<file path="config.mk">
export PLATFORM = ihp-sg13g2
export DESIGN_NAME = mux_2to1_arbiter
export DESIGN_NICKNAME = d
export VERILOG_FILES = /design/src/rtl/mux_2to1_arbiter.sv
export SDC_FILE = /design/constraint.sdc
export NUM_CORES = 1
export LEC_CHECK = 0
export ABC_AREA = 1
export BUFFER_PORTS_ARGS = -buffer_cell sg13g2_buf_4
export CORE_MARGIN = 25
export CORE_UTILIZATION = 39
export CTS_BUF_LIST = sg13g2_buf_4
export DETAILED_ROUTE_END_ITERATION = 8
export GPL_ROUTABILITY_DRIVEN = 0
export MAX_ROUTING_LAYER = Metal4
export SLEW_MARGIN = 40
export SYNTH_ARGS = -nofsm -noshare
export SYNTH_HDL_FRONTEND = slang
export SYNTH_SLANG_ARGS = --single-unit
</file>
<file path="constraint.sdc">
create_clock -name clk -period 2.6 [get_ports clk]
set_input_delay 0.26 -clock clk [delete_from_list [all_inputs] [get_ports clk]]
set_output_delay 0.26 -clock clk [all_outputs]
set_load 0.02 [all_outputs]
</file>
<file path="src/rtl/mux_2to1_arbiter.sv">
// Two-requester arbiter with a registered 2:1 output mux.
// A requester may keep the grant for at most MAX_HOLD beats while the other one waits.
module mux_2to1_arbiter #(
    parameter int WIDTH    = 8,
    parameter int MAX_HOLD = 4
) (
    input  logic             clk,
    input  logic             rst,
    input  logic             req_a,
    input  logic [WIDTH-1:0] data_a,
    input  logic             req_b,
    input  logic [WIDTH-1:0] data_b,
    output logic             gnt_a,
    output logic             gnt_b,
    output logic             sel,
    output logic [WIDTH-1:0] out_data,
    output logic             out_valid
);

    localparam logic [2:0] HOLD_LAST = 3'(MAX_HOLD - 1);

    typedef enum logic [1:0] {
        IDLE    = 2'd0,
        GRANT_A = 2'd1,
        GRANT_B = 2'd2
    } state_t;

    state_t           r_state;
    state_t           w_state_next;
    logic [2:0]       r_hold_cnt;
    logic             r_last_sel;
    logic             r_sel;
    logic [WIDTH-1:0] r_out_data;
    logic             r_out_valid;
    logic             w_xfer_a;
    logic             w_xfer_b;
    logic             w_hold_done;

    assign w_xfer_a    = (r_state == GRANT_A) && req_a;
    assign w_xfer_b    = (r_state == GRANT_B) && req_b;
    assign w_hold_done = (r_hold_cnt == HOLD_LAST);

    assign gnt_a     = (r_state == GRANT_A);
    assign gnt_b     = (r_state == GRANT_B);
    assign sel       = r_sel;
    assign out_data  = r_out_data;
    assign out_valid = r_out_valid;

    // On a tie in IDLE the requester that was not served last wins.
    always_comb begin
        w_state_next = r_state;
        case (r_state)
            IDLE: begin
                if (req_a && req_b)
                    w_state_next = r_last_sel ? GRANT_A : GRANT_B;
                else if (req_a)
                    w_state_next = GRANT_A;
                else if (req_b)
                    w_state_next = GRANT_B;
            end
            GRANT_A: begin
                if (!req_a)
                    w_state_next = req_b ? GRANT_B : IDLE;
                else if (w_hold_done && req_b)
                    w_state_next = GRANT_B;
            end
            GRANT_B: begin
                if (!req_b)
                    w_state_next = req_a ? GRANT_A : IDLE;
                else if (w_hold_done && req_a)
                    w_state_next = GRANT_A;
            end
            default: w_state_next = IDLE;
        endcase
    end

    always_ff @(posedge clk or posedge rst) begin
        if (rst) begin
            r_state    <= IDLE;
            r_hold_cnt <= 3'd0;
            r_last_sel <= 1'b1;
        end else begin
            r_state <= w_state_next;
            // Counter saturates so a lone requester keeps streaming.
            if (w_state_next != r_state)
                r_hold_cnt <= 3'd0;
            else if ((w_xfer_a || w_xfer_b) && !w_hold_done)
                r_hold_cnt <= r_hold_cnt + 3'd1;
            if (w_state_next == GRANT_A && r_state != GRANT_A)
                r_last_sel <= 1'b0;
            else if (w_state_next == GRANT_B && r_state != GRANT_B)
                r_last_sel <= 1'b1;
        end
    end

    always_ff @(posedge clk or posedge rst) begin
        if (rst) begin
            r_out_data  <= '0;
            r_sel       <= 1'b0;
            r_out_valid <= 1'b0;
        end else if (w_xfer_a) begin
            r_out_data  <= data_a;
            r_sel       <= 1'b0;
            r_out_valid <= 1'b1;
        end else if (w_xfer_b) begin
            r_out_data  <= data_b;
            r_sel       <= 1'b1;
            r_out_valid <= 1'b1;
        end else begin
            r_out_valid <= 1'b0;
        end
    end

endmodule

</file>
---- Word-level counts from Yosys, hierarchy flattened ----
Index checks and enable logic that the tools add are counted.
storage, ports and cells
  bits in registers ....................... 16
  input bits .............................. 20
  output and inout port bits .............. 12
  logic and storage cells ................. 50
cells by class
  add/subtract/negate cells ............... 1
  equality and inequality tests ........... 8
  multiplexer cells ....................... 21
  reductions and logical operators ........ 14
operators by type and width
  kind                   number
  $mux W2                9
  $mux W8                2
  $logic_and A1 B1 Y1    8
  $mux W1                7
  $mux W3                2
  $pmux W2 S3            1
  $reduce_bool A2 Y1     3
  $eq A2 B1 Y1 const B   2
  $eq A2 B2 Y1 const B   2
  $add A3 B1 Y3 const B  1
  $eq A3 B2 Y1 const B   1
  $logic_not A2 Y1       1
  $ne A2 B1 Y1 const B   1
  $ne A2 B2 Y1           1
  $ne A2 B2 Y1 const B   1
  $logic_not A1 Y1       1
  $logic_or A1 B1 Y1     1

---- Longest topological paths before layout ----
  word-level depth ........................ 9
  mapped depth ............................ 10
  depth with buffers taken out ............ 9

---- Least setup slack after synthesis ----
OpenSTA, ideal clock, no wires.
  kind .................................... input port to flip-flop
  from .................................... in req_b
  to ...................................... reg r_hold_cnt[0]
  setup time .............................. 120 ps
  data arrival time ....................... 776 ps
  data required time ...................... 2480 ps
  slack ................................... 1704 ps
  stages on the path ...................... 10
  buffers on the path ..................... 1
  path through ............................ inv_4 nor2_2 nand2_2 buf_8 a21oi_2 nor2b_2 nand3_1 nand2b_2 nand2_2 nor2b_2
between the ends
  word-level cells in the longest chain between the ends .. 6
  elaborated cells on any way between the ends .. 16
  those cells by class .................... eq/ne (1); mux (9); reduce/logical (6)
ends and longest elaborated chain
  element                                                line    text
  from (decl)                                            11      input logic req_b,
  $mux W2 / $logic_and A1 B1 Y1 (equally long branches)  58, 64
  $mux W2 (on tied branches)                             56, 64
  $mux W2 (on tied branches)                             54, 62
  $pmux W2 S3                                            52      case (r_state)
  $ne A2 B2 Y1                                           85      if (w_state_next != r_state)
  $mux W3 / $reduce_bool A2 Y1 (equally long branches)   n/a
  to (signal assigned)                                   88      r_hold_cnt <= r_hold_cnt + 3'd1;
  to (decl)                                              30      logic [2:0] r_hold_cnt;
Parallel ways exist; a longest one is shown, timed or not.
A chain may end at the register's enable or synchronous reset.

---- Worst setup path after layout ----
  from .................................... reg r_state[1]
  to ...................................... reg r_out_data[5] (netlist: out_data[5])
between the ends
  word-level cells in the longest chain between the ends .. 3
  elaborated cells on any way between the ends .. 6
  those cells by class .................... eq/ne (2); mux (1); reduce/logical (3)
ends and longest elaborated chain
  element                                               line    text
  from (decl)                                           28      state_t r_state;
  from (signal assigned)                                83      r_state <= w_state_next;
  $eq A2 B1 Y1 / $eq A2 B2 Y1 (equally long branches)   39, 40
  $logic_and A1 B1 Y1 (on tied branches)                39, 40
  $mux W8 / $reduce_bool A2 Y1 (equally long branches)  n/a
  to (signal assigned)                                  102     r_out_data <= data_a;
  to (signal assigned)                                  106     r_out_data <= data_b;
  to (decl)                                             33      logic [WIDTH-1:0] r_out_data;
Parallel ways exist; a longest one is shown, timed or not.

==> reports/qor.yml <==
status: "complete, no violations"
timing.fmax_mhz: 854
syn_inst: 108
io_pins: 32
crit_path_end_kind: "flip-flop"
syn-num-nets: 128
crit_required_ns: 2.66
skew_ns: 0.00445
overflow: 0
area_delta_synth_final_pct: 32.5
drt_iter0_markers: 30
syn_area_per_cell_um2: 15.0
synthFlopType: "dfrbpq_1"
rrSetupSlack_ns: 1.43
setup.worst_path.end: "out_data[5]"
holdWs_ns: 0.248
total_leakage_power_nw: 126
initial_utilization_pct: 41.9
hold_viol_final: 0
crit_arrival_ns: 1.23
io_buffer_count: 31
dp_hpwl_um: 2930
numCtsBuffers: 5
rows: 16
antenna_cells: 0
ys_seq_elements: 16
clkLatencyLatePin_ns: 0.18
stdcell_count: 147
placed_cells: 142
crit_type: "flip-flop to flip-flop"
slew_viol_final: 0
ys_warn_count: 1
min_path_type: "input port to flip-flop"
drc: 0
cts_root_buf: "buf_4"
synth.distinct_cells: 20
total_power_mw: 1.06
wl_per_cell_um: 23.9
die_h_um: 114
antenna_left: 0
cap_violations: 0
drv_fanout: 0
cp_max_fo: 8
hold_path_depth: 3
core_region_area_um2: 3860
die_w_um: 114
vias_per_cell: 5.38
synth_area_um2: 1620
die-area_um2: 13100
grt_pass1_vias: 869
fin_crit_sh_pct: 45.1
ys_seq_area_share_pct: 48.4
worstMarginPinSlew_ns: 0.209
powerDensity_nw_per_um2: 495
cts.clk_slew.worst_paths_ns: 0.04
ff2ff_path_depth: 7
cts_hold_buf: 0
cts_tree: "built"
clock_sinks: 16
cts_resized: 0
reg2reg_to: "out_data[5]"
critPathLaunch: "r_state[1]"
tap_cells: 0
crit-reg2reg-launch: "r_state[1]"
layout-drive-gt1-share_pct: 40.1
wl_um: 3510
grt_setup_unrepaired: "no"
setup_viol: 0
grt_max_degree: 9
track_usage_pct: 5.26
period_needed_ns: 1.17
nNetsFinal: 169
firstDrtPassIters: 4
slew_headroom_pct: 91.7
vias: 791
grt_first_pass_wirelength_um: 5230
setup_tns_ns: 0
startpoint_type: "flip-flop"
ir_drop_v: 0.00412
post-cts-setup-buffers: 0
grt_antenna_before_repair: 0
cts_buffer_depth: 2
cts_max_level: 2
## synthesized netlist by cell type, types with 2 or more instances
cell type,n,area (um^2)
nand2_1,19,138
dfrbpq_1,16,784
inv_1,15,81.6
a22oi_1,9,97.6
nand2_2,8,87.1
o21ai_1,8,72.6
nor2_1,6,43.5
nor2b_2,5,63.5
nor3_1,4,36.3
inv_4,3,32.7
nor2_2,3,32.7
a21oi_2,2,29.0
nand3_1,2,18.1
nand3b_1,2,25.4
## metrics by stage
stage | worst slack [ns] | cell area (um^2) | utilization, %
after floorplan | 1.70 | 1620 | -
after global placement | 1.37 | 2070 | 53.7
after detailed placement | 1.35 | 2070 | 53.7
after CTS | 1.41 | 2140 | 55.5
after global routing | 1.30 | 2140 | 55.5
final | 1.43 | 2140 | 55.5
## power by group
part	internal [mW]	switching, mW
registers	0.479	0.0476
logic	0.192	0.214
clock network	0.0704	0.0578
## worst max-delay path: stages (launching register included)
cell,delay (ns)
dfrbpq_1,0.27
nor2_2,0.08
nand2_2,0.06
buf_1,0.20
nand2_2,0.13
inv_4,0.04
buf_1,0.16
a22oi_1,0.11
## cells by family (layout without fill, tap and decap cells)
group	count (synthesis)	count (layout)	synth area share, %
AO/OA/AOI/OAI	20	20	13.1
flip-flops	16	16	48.4
buffers and inverters	21	60	9.53
AND/OR/NAND/NOR	51	51	28.9
## sequential cells by signal, indices dropped and copies added, names as in the netlist
signal,count
sel,1
r_hold_cnt,3
r_last_sel,1
out_valid,1
r_state,2
out_data,8
## worst min-delay path by stage
stage                startpoint  slack (ns)     endpoint
floorplan            r_last_sel        0.30   r_last_sel
global placement    out_data[3]        0.29  out_data[3]
detailed placement  out_data[7]        0.29  out_data[7]
CTS                   data_a[7]        0.25  out_data[7]
global route          data_a[1]        0.24  out_data[1]
finish                data_a[2]        0.25  out_data[2]
## per-layer routing
layer   up-vias  wire (um)  global-route usage [%]
Metal5        -          0                       -
Metal4        0         34                       0
Metal3       12       1690                    6.78
Metal2      337       1790                    8.53
Metal1      442          -                       -
## layout by cell type (no fill, tap or decap)
cell type,n
nand3b_1,2
nand2_1,19
inv_1,15
nor2_2,3
inv_4,3
nand2b_2,1
o21ai_1,8
a21oi_2,2
nor2b_1,1
nor3_1,4
nand2_2,8
buf_4,36
nand3_1,2
dfrbpq_1,16
buf_1,5
nor2b_2,5
a22oi_1,9
inv_2,1
a21o_1,1
nor2_1,6
## layout make-up
class	instances	area, um^2
fillers	206	1720
flip-flops and latches	16	784
multi-input cells	71	680
repair buffers	36	486
inverters	19	122
clock buffers	5	72.6
Note: power is estimated with default switching activity, not from simulation.
